### config.mk
export PLATFORM = ihp-sg13g2
export DESIGN_NAME = weight_fetch_arbiter
export DESIGN_NICKNAME = d
export VERILOG_FILES = /design/src/rtl/weight_fetch_arbiter.sv
export SDC_FILE = /design/constraint.sdc
export NUM_CORES = 1
export LEC_CHECK = 0
export ABC_CLOCK_PERIOD_IN_PS = 1100
export BUFFER_PORTS_ARGS = -buffer_cell sg13g2_buf_2
export CAP_MARGIN = 20
export CELL_PAD_IN_SITES_DETAIL_PLACEMENT = 0
export CELL_PAD_IN_SITES_GLOBAL_PLACEMENT = 1
export CORE_UTILIZATION = 17
export CTS_BUF_LIST = sg13g2_buf_4 sg13g2_buf_8
export CTS_CLUSTER_DIAMETER = 120
export DETAILED_ROUTE_END_ITERATION = 10
export PLACE_DENSITY_LB_ADDON = 0.2
export REMOVE_ABC_BUFFERS = 1
export SETUP_SLACK_MARGIN = 0.3
export SYNTH_ARGS = -nofsm -noshare
export SYNTH_HDL_FRONTEND = slang
export SYNTH_SLANG_ARGS = --single-unit
### constraint.sdc
create_clock -name clk -period 1.1 [get_ports clk]
set_input_delay 0.11 -clock clk [delete_from_list [all_inputs] [get_ports clk]]
set_output_delay 0.11 -clock clk [all_outputs]
set_load 0.02 [all_outputs]
### src/rtl/weight_fetch_arbiter.sv
// Round-robin read arbiter that lets several layer fetch engines share one
// weight/bias memory read port. A burst lock lets the current owner keep the
// port, and a one-hot tag pipeline tells each requester which returned data
// belongs to it.
//
// Ports:
//   clk        - clock, all state on the rising edge
//   rst        - synchronous active-high reset
//   req        - per-requester read request
//   req_addr   - packed request addresses, requester i at [i*ADDR_WIDTH +: ADDR_WIDTH]
//   req_lock   - per-requester burst lock, honoured only for the granted requester
//   gnt        - one-hot grant, combinational from req in the same cycle
//   mem_ren    - memory read enable (any grant)
//   mem_addr   - memory read address of the granted requester, 0 when idle
//   mem_rdata  - memory read data, valid RD_LATENCY cycles after mem_ren
//   rvalid     - one-hot return strobe naming the owner of rdata
//   rdata      - returned read data, shared by all requesters
module weight_fetch_arbiter #(
    parameter int unsigned NUM_REQ    = 3,
    parameter int unsigned ADDR_WIDTH = 16,
    parameter int unsigned DATA_WIDTH = 64,
    parameter int unsigned RD_LATENCY = 2
) (
    input  logic                          clk,
    input  logic                          rst,
    input  logic [NUM_REQ-1:0]            req,
    input  logic [NUM_REQ*ADDR_WIDTH-1:0] req_addr,
    input  logic [NUM_REQ-1:0]            req_lock,
    output logic [NUM_REQ-1:0]            gnt,
    output logic                          mem_ren,
    output logic [ADDR_WIDTH-1:0]         mem_addr,
    input  logic [DATA_WIDTH-1:0]         mem_rdata,
    output logic [NUM_REQ-1:0]            rvalid,
    output logic [DATA_WIDTH-1:0]         rdata
);

    localparam int unsigned IDX_W = (NUM_REQ > 1) ? $clog2(NUM_REQ) : 1;
    // One extra bit so last_gnt + offset never overflows before the wrap.
    localparam int unsigned SUM_W = IDX_W + 1;

    logic [IDX_W-1:0]                 last_gnt;
    logic                             lock_q;
    logic [RD_LATENCY-1:0][NUM_REQ-1:0] tag_pipe;

    logic             found;
    logic [IDX_W-1:0] sel_idx;
    logic [SUM_W-1:0] cand;

    // Grant selection: lock continuation first, otherwise round-robin
    // starting one past the last granted requester.
    always_comb begin
        found    = 1'b0;
        sel_idx  = '0;
        cand     = '0;
        gnt      = '0;
        mem_ren  = 1'b0;
        mem_addr = '0;
        if (!rst && (req != '0)) begin
            if (lock_q && req[last_gnt]) begin
                found   = 1'b1;
                sel_idx = last_gnt;
            end else begin
                for (int unsigned k = 1; k <= NUM_REQ; k++) begin
                    cand = {1'b0, last_gnt} + SUM_W'(k);
                    if (cand >= SUM_W'(NUM_REQ)) begin
                        cand = cand - SUM_W'(NUM_REQ);
                    end
                    if (!found && req[cand[IDX_W-1:0]]) begin
                        found   = 1'b1;
                        sel_idx = cand[IDX_W-1:0];
                    end
                end
            end
        end
        if (found) begin
            gnt[sel_idx] = 1'b1;
            mem_ren      = 1'b1;
            mem_addr     = req_addr[int'(sel_idx)*ADDR_WIDTH +: ADDR_WIDTH];
        end
    end

    // Arbitration state and return-tag pipeline; reset drops in-flight tags.
    always_ff @(posedge clk) begin
        if (rst) begin
            last_gnt <= IDX_W'(NUM_REQ - 1);
            lock_q   <= 1'b0;
            tag_pipe <= '0;
        end else begin
            if (found) begin
                last_gnt <= sel_idx;
            end
            lock_q      <= found && req_lock[sel_idx];
            tag_pipe[0] <= gnt;
            for (int unsigned s = 1; s < RD_LATENCY; s++) begin
                tag_pipe[s] <= tag_pipe[s-1];
            end
        end
    end

    assign rvalid = tag_pipe[RD_LATENCY-1];
    assign rdata  = mem_rdata;

endmodule
==> metrics.md, run 1 <==
| Metric | Value |
|---|---|
| Tcrit/Tclk final | 1.30 |
| Max-cap viol count | 0 |
| Failing checks | negative setup slack |
| CP max stage delay | 270 ps |
| Seq/Total Area, Yosys | 0.215 |
| Cell row count | 28 |
| Endpoints failing hold | 0 |
| Worst skew pair latency | 170 ps |
| Required time of the critical path | 990 ps |
| Worst Max-Slew Pin Slew | 152 ps |
| VDD IR max | 0.00393 V |
| Ratio of cells with drive above 1 in the final layout | 0.546 |
| Slew HR | 0.939 |
| Synthesis Warnings | 1 |
| Pwr/cell area | 419 nW/um^2 |
| Die ar. | 21000 sq um |
| Worst Hold Class | in2reg |
| Fill cells | 821 |
| Unrepaired setup endpoints after global routing | yes |
| TritonCTS clock tree | done |
| CP Class | reg2out |
| Worst Path Max Fanout | 7 |
| Core Region | 11600 sq um |
| CTS Sinks | 9 |
| Total gr overflow | 0 |
| Syn_area_per_cell | 12.1 sq um |
| Die X | 145 um |
| DRT Pass-1 Iters | 3 |
| Max-fanout violation count | 0 |
| I/O Buffers | 78 |
| CTS Buf Count | 3 |
| Io pins | 207 |
| Routed WL per cell | 47.4 um |
| Tot Pwr | 1.29 mW |
| Most used cell along the critical path | buf_8 |
| Tap Cells | 0 |
| Iter 0 DRT Violations | 38 |
| Initial Util | 0.177 |
| CP max stage cell | and4_2 |
| Cell variety after synth | 24 |
| Multi-input logic area | 1040 sq um |
| Mapped Area | 2050 sq um |
| Ranking of synthesized cells by area | buf_1 (24%), dfrbpq_1 (21%), a21o_1 (11%) |
| Final number of setup-violating endpoints | 22 |
| Largest net degree at the start of global routing | 9 |
| LEAKAGE | 557 nW |
| Crit path cell chain | buf_2 -> nor2_2 -> nand3_1 -> and4_2 -> buf_8 -> mux2_2 -> a21o_1 -> buf_8 |
| Status | complete, but fails checks |
| Register bit total from synthesis | 9 |
| CTS max path bufs | 2 |
| Vias after detailed routing | 1310 |
| Post-DP HPWL | 8880 um |
| Diodes inserted | 0 |
| Layout area overhead | 50.7% |
| Critical Path End Type | primary output |
| Die H | 145 um |
| Root Driver | buf_4 |
| Vias per std cell | 5.77 |
| Initial antenna violation count | 0 |
| CP Buf/Inv Count | 3 |
| Setup TNS | -5740 ps |
| Layout Nets | 348 |
| CP delay by family, top | simple AND/OR/NAND/NOR gates |
| Critical path arrival | 1320 ps |
| Number of remaining DRC errors | 0 |
| H-tree Lvls | 1 |
| Final Skew | 3.04 ps |
| FF/Latch Area | 446 sq um |
| Clock period minus worst slack | 1430 ps |
| Commonest non-fill, non-tap cells in the layout | buf_2 (70), buf_8 (29), and2_1 (20), buf_1 (18), a21o_1 (17) |
| Clock slew at reported path FFs | 40 ps |
| FMAX | 698 MHz |
| Post-synth top area share | 0.244 |
| FF-to-FF setup slack | -110 ps |
| Final WS setup | -333 ps |
| Synth area leader | buf_1 |
| Routed Wire Length | 10800 um |
| All-Layer GR Usage | 0.0658 |
| Synth Instances | 169 |
| Placer congestion estimate | 0.591 |
| Antenna Nets Post-Route | 0 |
| Pins Over Slew Limit | 0 |
| Leading cell type in the layout, fill and taps excluded | buf_2 |
| CP Launch Type | flop |
| Vias in the first global route | 1504 |
| First-pass GRT wire length | 13800 um |
[metrics by stage]
stage	utilization	instances	cell area, sq um	hold WS [ps]	worst slack (ps)
global placement	0.216	212	2510	220	-195
CTS	0.249	217	2880	158	-349
floorplan	-	105	1530	163	-314
global route	0.267	227	3090	157	-406
finish	0.267	227	3090	163	-333
detailed placement	0.216	212	2510	220	-203
[sequential cells by signal, indices dropped and copies added, names as in the netlist]
name	flops
last_gnt	2
lock_q	1
tag_pipe	3
rvalid	3
[area by class of cell]
| class | instances | share of cell area |
|---|---|---|
| Timing Repair Buffer | 118 | 0.474 |
| Multi-Input combinational cell | 84 | 0.336 |
| Sequential cell | 9 | 0.144 |
| Tie cell | 9 | 0.0211 |
| Clock buffer | 3 | 0.0141 |
| Inverter | 3 | 0.00939 |
| Clock inverter | 1 | 0.00176 |
[final timing paths]
kind / end / cells after the start / from
max reg2reg: lock_q / 8 / last_gnt[1]
min: lock_q / 3 / req_lock[2]
min reg2reg: rvalid[2] / 1 / tag_pipe[2]
max: mem_addr[10] / 8 / last_gnt[1]
[what timing repair did]
| action | in CTS | in global routing |
|---|---|---|
| hold buffers | 0 | 0 |
| setup buffers | 1 | 10 |
| endpoints found under the setup margin | 25 | 25 |
| gates cloned | 0 | 0 |
| pin swaps | 21 | 6 |
| gates resized for setup | 32 | 21 |
[synthesized netlist by cell type (all sizes together)]
master and number:
nor2 3, a21oi 5, or2 2, mux2 17, nand3 4, and4 2
nand2b 2, a21o 18, nor2b 5, buf 72, a22oi 1, and2 20
nand2 2, tiehi 1, inv 3, o21ai 3, dfrbpq 9
[cells by family after synthesis]
kind of cell	after synthesis	share of synthesized area
mux	17	0.157
other cells	1	0.00354
buf+inv	75	0.290
compound gates	27	0.156
simple gates	40	0.179
flops	9	0.215
[layer usage]
layer / track usage / wire (um) / vias to the layer above
Metal5: 0.0382 / 1660 / -
Metal4: 0.00524 / 224 / 50
Metal3: 0.126 / 5500 / 54
Metal2: 0.0825 / 3380 / 602
Metal1: - / - / 604
[tightest hold or removal path, delay by kind of cell]
kind | cells | cell delay (ps)
AND/OR/NAND/NOR | 1 | 60
AO/OA/AOI/OAI | 1 | 70
buffers and inverters | 1 | 60
[power breakdown]
part           switching, mW  internal (mW)  total [mW]
logic                  0.230          0.391       0.620
clock network         0.0797          0.103       0.183
registers             0.0115          0.480       0.491
total                  0.321          0.973        1.29
(Power assumes the default switching activity.)
==> inputs of run 2 (changes only) <==
ABC_AREA = 1   (was unset)
CORE_UTILIZATION = 19   (was 17)
SLEW_MARGIN = 10   (was unset)
==> run 2 against run 1 <==
The flow still finishes with violations (negative setup slack). Clock skew up 3.2 ps. Sequential cell count unchanged. Final cell count up 42%. Count of clock-buffer cells in the layout unchanged. Power up 140%. Utilization up 1.4 points. Setup slack worse by 130 ps. Sequential share of layout area down 1.7 points. Largest cell class unchanged. Register-to-register slack worse by 140 ps. First-iteration DRC count up 18%.
==> metrics.md, run 2 <==
| Metric | Value |
|---|---|
| Register bit total from synthesis | 9 |
| Required time of the critical path | 990 ps |
| Die ar. | 22300 sq um |
| Clock period minus worst slack | 1570 ps |
| Endpoints failing hold | 0 |
| Commonest non-fill, non-tap cells in the layout | buf_2 (77), inv_1 (41), nand3_1 (41), nand2_2 (35), nand2_1 (28) |
| Layout Nets | 444 |
| Number of remaining DRC errors | 0 |
| Metal2 Wirelength | 4020 um |
| Vias per std cell | 5.07 |
| Ranking of synthesized cells by area | buf_1 (20%), dfrbpq_1 (18%), nand3_1 (15%) |
| Vias in the first global route | 1904 |
| DR top layer | Metal5 |
| Routed wl Metal3 | 5950 um |
| Total gr overflow | 0 |
| Final Skew | 6.24 ps |
| Comb pwr share | 0.742 |
| Seq/Total Area, Yosys | 0.177 |
| Largest net degree at the start of global routing | 9 |
| Max-fanout violation count | 0 |
| Iter 0 DRT Violations | 45 |
| Synthesis Warnings | 1 |
| Io pins | 207 |
| Worst skew pair latency | 170 ps |
| I/O Buffers | 78 |
| Placed Instances | 307 |
| Post-synth top area share | 0.195 |
| Synth area leader | buf_1 |
| FMAX | 639 MHz |
| Pwr/cell area | 880 nW/um^2 |
| CP Launch Type | flop |
| Cell variety after synth | 23 |
| Syn_area_per_cell | 9.61 sq um |
| Die X | 149 um |
| Routed Wire Length | 11200 um |
| Clock slew at reported path FFs | 40 ps |
| Metal4 WL | 70 um |
| Ratio of cells with drive above 1 in the final layout | 0.486 |
| Critical path arrival | 1460 ps |
| Final number of setup-violating endpoints | 26 |
| DRT Pass-1 Iters | 4 |
| Max-cap viol count | 0 |
| Cell row count | 29 |
| Switching part of the total | 0.386 |
| CP Class | reg2out |
| Top FF cell, synth | dfrbpq_1 |
| Slew HR | 0.931 |
| Routed WL per cell | 34.8 um |
| Tap Cells | 0 |
| Hold_ws | 106 ps |
| Post-DP HPWL | 9560 um |
| Hold buffer count at cts | 0 |
| Worst Hold Class | in2reg |
| Sw power | 1.19 mW |
| Status | complete, but fails checks |
| Die H | 149 um |
| Setup TNS | -9370 ps |
| Initial Util | 0.200 |
| TritonCTS clock tree | done |
| Diodes inserted | 0 |
| First-pass GRT wire length | 15300 um |
| Mapped Area | 2490 sq um |
| Non-Filler Instances | 323 |
| Antenna Nets Post-Route | 0 |
| LEAKAGE | 576 nW |
| Synth cell count leaders | buf_1 (67), inv_1 (43), nand3_1 (41) |
| CTS Buf Count | 3 |
| Root Driver | buf_4 |
| Layout area overhead | 40.7% |
| Core Region | 12500 sq um |
| Pins Over Slew Limit | 0 |
| Fin util | 0.281 |
| Final WS setup | -466 ps |
| Placer congestion estimate | 0.566 |
| Most common cell in the netlist | buf_1 |
| VDD IR max | 0.0113 V |
| Initial antenna violation count | 0 |
| Worst Path Max Fanout | 8 |
| Sequential power share | 0.200 |
| Synth Instances | 259 |
| Int Power | 1.89 mW |
| Unrepaired setup endpoints after global routing | yes |
| CTS max path bufs | 2 |
| Worst Max-Slew Pin Slew | 172 ps |
| Critical Path End Type | primary output |
| Vias after detailed routing | 1638 |
| Tot Pwr | 3.08 mW |
| Clk pwr share | 0.058 |
| Tcrit/Tclk final | 1.42 |
| CTS Sinks | 9 |
| All-Layer GR Usage | 0.0673 |
| Failing checks | negative setup slack |
| H-tree Lvls | 1 |
| Leading cell type in the layout, fill and taps excluded | buf_2 |
-- run 2: critical path: stages, from the launching register on --
cell	delay (ps)
dfrbpq_2	210
buf_2	90
nand3_1	90
nand2_1	70
nor2_2	40
nand2_2	40
nand2_2	50
nand3_1	70
buf_2	100
nand2_2	50
nor2_2	110
buf_8	120
nand3_1	110
nand2_2	60
buf_8	80
-- run 2: final timing paths --
path | start | to | slack (ps) | cells after the start
worst max-delay path | last_gnt[0] | mem_addr[14] | -470 | 14
worst min-delay path | req_lock[2] | lock_q | 110 | 3
worst min register to register | tag_pipe[0] | rvalid[0] | 260 | 1
worst max register to register | last_gnt[0] | lock_q | -250 | 13
-- run 2: kinds of logic after synthesis --
| family | synth area share |
|---|---|
| simple gates | 0.429 |
| xor+xnor | 0.00583 |
| buf+inv | 0.353 |
| flops | 0.177 |
| other cells | 0.00292 |
| compound gates | 0.0313 |
-- run 2: routing by layer --
metal   vias to the layer above  GRT usage
Metal1                      842          -
Metal2                      726     0.0990
Metal3                       36      0.135
Metal4                       34   0.000412
Metal5                        -     0.0266
-- run 2: power by group through the flow --
| stage | Combinational, mW | Sequential [mW] | Clock [mW] |
|---|---|---|---|
| global placement | 1.73 | 0.617 | 0 |
| global route | 2.48 | 0.624 | 0.204 |
| floorplan | 0.857 | 0.633 | 0 |
| detailed placement | 1.72 | 0.617 | 0 |
| CTS | 2.17 | 0.616 | 0.188 |
| finish | 2.29 | 0.617 | 0.179 |
-- run 2: metrics by stage --
step                      cell area (sq um)  worst slack, ps
after floorplan                        1910             -574
after global placement                 3000             -369
after detailed placement               3000             -342
after CTS                              3380             -478
after global routing                   3500             -609
final                                  3500             -466
-- run 2: area by class of cell --
class | count | area [sq um]
clock buffer | 3 | 43.5
clock inverter | 1 | 5.44
fill | 933 | 8970
inverter | 44 | 250
multi-input combinational | 129 | 1240
sequential | 9 | 445
tie | 9 | 65.3
timing repair buffer | 128 | 1460
-- run 2: what timing repair did --
action | 4_1_cts | 5_1_grt
gates resized for setup | 35 | 21
pin swaps | 22 | 12
endpoints found under the setup margin | 26 | 26
setup buffers | 9 | 3
==> inputs of run 3 (changes only) <==
==> constraint.sdc (replaced) <==
create_clock -name clk -period 1.1 [get_ports clk]
set_input_delay 0.11 -clock clk [delete_from_list [all_inputs] [get_ports clk]]
set_output_delay 0.11 -clock clk [all_outputs]
set_load 0.005 [all_outputs]
==> run 3 against run 2 <==
The flow still finishes with violations (negative setup slack). Via count is 3.5% higher. Routed wire length is 1.2% higher. Power is 6.4% lower. Critical path depth stayed put. Fmax is 0.79% higher. Cell area is 0.10% higher. Critical path type unchanged. Largest cell class unchanged. Highest routed layer unchanged.
==> metrics.md, run 3 (synthesis results as in run 2) <==
| Metric | Value |
|---|---|
| Pins Over Slew Limit | 0 |
| Die H | 149 um |
| Ratio of cells with drive above 1 in the final layout | 0.459 |
| Worst Setup EP | mem_addr[4] |
| Fill cells | 949 |
| Max-cap viol count | 0 |
| Setup TNS | -9850 ps |
| Vias after detailed routing | 1696 |
| Leading cell type in the layout, fill and taps excluded | buf_2 |
| Initial antenna violation count | 0 |
| Status | complete, but fails checks |
| Iter 0 DRT Violations | 35 |
| Core Region | 12500 sq um |
| I/O Buffers | 78 |
| CP Launch Type | flop |
| Hold buffer count at cts | 0 |
| All-Layer GR Usage | 0.0660 |
| CP max stage delay | 210 ps |
| CTS Buf Count | 3 |
| FF-to-FF path depth | 17 |
| Final number of setup-violating endpoints | 26 |
| Layout area overhead | 40.9% |
| Die ar. | 22300 sq um |
| Metal2 Wirelength | 4170 um |
| Die X | 149 um |
| Critical path arrival | 1440 ps |
| Tcrit/Tclk final | 1.41 |
| Worst setup path startpoint | last_gnt[0] |
| Post-DP HPWL | 9580 um |
| Routed wl Metal3 | 5930 um |
| H-tree Lvls | 1 |
| Tap Cells | 0 |
| CP max stage cell | dfrbpq_2 |
| Clock slew at reported path FFs | 40 ps |
| Placed Instances | 308 |
| VDD IR max | 0.00727 V |
| Cell row count | 29 |
| Antenna Nets Post-Route | 0 |
| Final Skew | 5.65 ps |
| Worst Path Max Fanout | 4 |
| CP Buf/Inv Count | 4 |
| Slew HR | 0.941 |
| CP Class | reg2out |
| DRT Pass-1 Iters | 4 |
| DR top layer | Metal5 |
| Total gr overflow | 0 |
| Initial Util | 0.200 |
| Required time of the critical path | 990 ps |
| Vias in the first global route | 1846 |
| Endpoints failing hold | 0 |
| RR Endpoint | tag_pipe[2] |
| Diodes inserted | 0 |
| Layout Nets | 459 |
| Worst r2r src | last_gnt[1] |
| Metal4 WL | 75 um |
| CTS Sinks | 9 |
| Largest net degree at the start of global routing | 9 |
| WP depth | 14 |
| Root Driver | buf_4 |
| LEAKAGE | 568 nW |
| CTS max path bufs | 2 |
| Pwr/cell area | 823 nW/um^2 |
| Max-fanout violation count | 0 |
| Commonest non-fill, non-tap cells in the layout | buf_2 (83), buf_1 (42), inv_1 (41), nand3_1 (41), nand2_2 (36) |
| Clock period minus worst slack | 1550 ps |
| Worst Hold Class | in2reg |
| Most used cell along the critical path | nand2_2 |
| FF-to-FF setup slack | -450 ps |
| Number of remaining DRC errors | 0 |
| Critical Path End Type | primary output |
| Vias per std cell | 5.02 |
| Final WS setup | -453 ps |
| Worst skew pair latency | 170 ps |
| Routed Wire Length | 11400 um |
| Placer congestion estimate | 0.562 |
| Routed WL per cell | 33.6 um |
| Crit path cell chain | buf_1 -> nand3_1 -> nand2_1 -> nor2_2 -> nand2_2 -> nand2_2 -> nand3_1 -> buf_4 -> nand2_2 -> nor2_2 -> buf_2 -> nand3_1 -> nand2_2 -> buf_2 |
| FMAX | 644 MHz |
| CP delay by family, top | simple AND/OR/NAND/NOR gates |
| Hold Startpoint | req_lock[2] |
| First-pass GRT wire length | 14800 um |
| Unrepaired setup endpoints after global routing | yes |
| Non-Filler Instances | 338 |
| Failing checks | negative setup slack |
| Io pins | 207 |
| Worst Max-Slew Pin Slew | 148 ps |
| TritonCTS clock tree | done |
-- run 3: cell types whose count changed in the layout (fill, tap and decap cells not counted), moves of 2 or more --
cell,delta
buf_1,+16
buf_8,-10
buf_2,+6
buf_4,+2
-- run 3: worst min-delay path by stage --
stage | cells past startpoint | endpoint
after floorplan | 1 | last_gnt[0]
after global placement | 0 | rdata[13]
after detailed placement | 0 | rdata[13]
after CTS | 3 | lock_q
after global routing | 3 | lock_q
final | 3 | lock_q
-- run 3: per-stage QoR --
step                instance area (sq um)  utilization  setup WS [ps]  power, mW  hold WS (ps)
floorplan                            1910            -           -509       1.31           163
global placement                     3030        0.243           -334       2.24           220
detailed placement                   3030        0.243           -338       2.23           220
CTS                                  3390        0.271           -470       2.76          97.8
global route                         3510        0.281           -596       3.11           111
finish                               3510        0.281           -453       2.89           105
-- run 3: report_power, final --
part / switching, mW / total [mW] / internal [mW]
logic: 0.929 / 2.09 / 1.16
registers: 0.0296 / 0.617 / 0.587
clock network: 0.0753 / 0.178 / 0.103
total: 1.03 / 2.89 / 1.85
-- run 3: cell type report --
| class | instances | area (sq um) | area share |
|---|---|---|---|
| multi-input combinational | 129 | 1230 | 0.350 |
| clock inverter | 1 | 5.44 | 0.00155 |
| sequential | 9 | 445 | 0.127 |
| tie | 9 | 65.3 | 0.0186 |
| clock buffer | 3 | 43.5 | 0.0124 |
| inverter | 44 | 254 | 0.0724 |
| timing repair buffer | 143 | 1470 | 0.419 |
-- run 3: worst register-to-register path: cells and delay by family (launching register included) --
| family | cells | stage delay, ps |
|---|---|---|
| flip-flops | 1 | 210 |
| AND/OR/NAND/NOR | 5 | 330 |
| buffers and inverters | 10 | 650 |
| XOR/XNOR | 1 | 170 |
| AO/OA/AOI/OAI | 1 | 60 |
-- run 3: repair_timing --
item / 4_1_cts / 5_1_grt
setup buffers: 21 / 5
endpoints found under the setup margin: 26 / 26
gates resized for setup: 30 / 15
gates cloned: 0 / 0
pin swaps: 18 / 14
hold endpoints to repair: 0 / 0
-- run 3: metal layers --
| metal | global-route usage | vias to the layer above |
|---|---|---|
| Metal5 | 0.0266 | - |
| Metal4 | 0.000412 | 34 |
| Metal3 | 0.131 | 40 |
| Metal2 | 0.0973 | 752 |
| Metal1 | - | 870 |
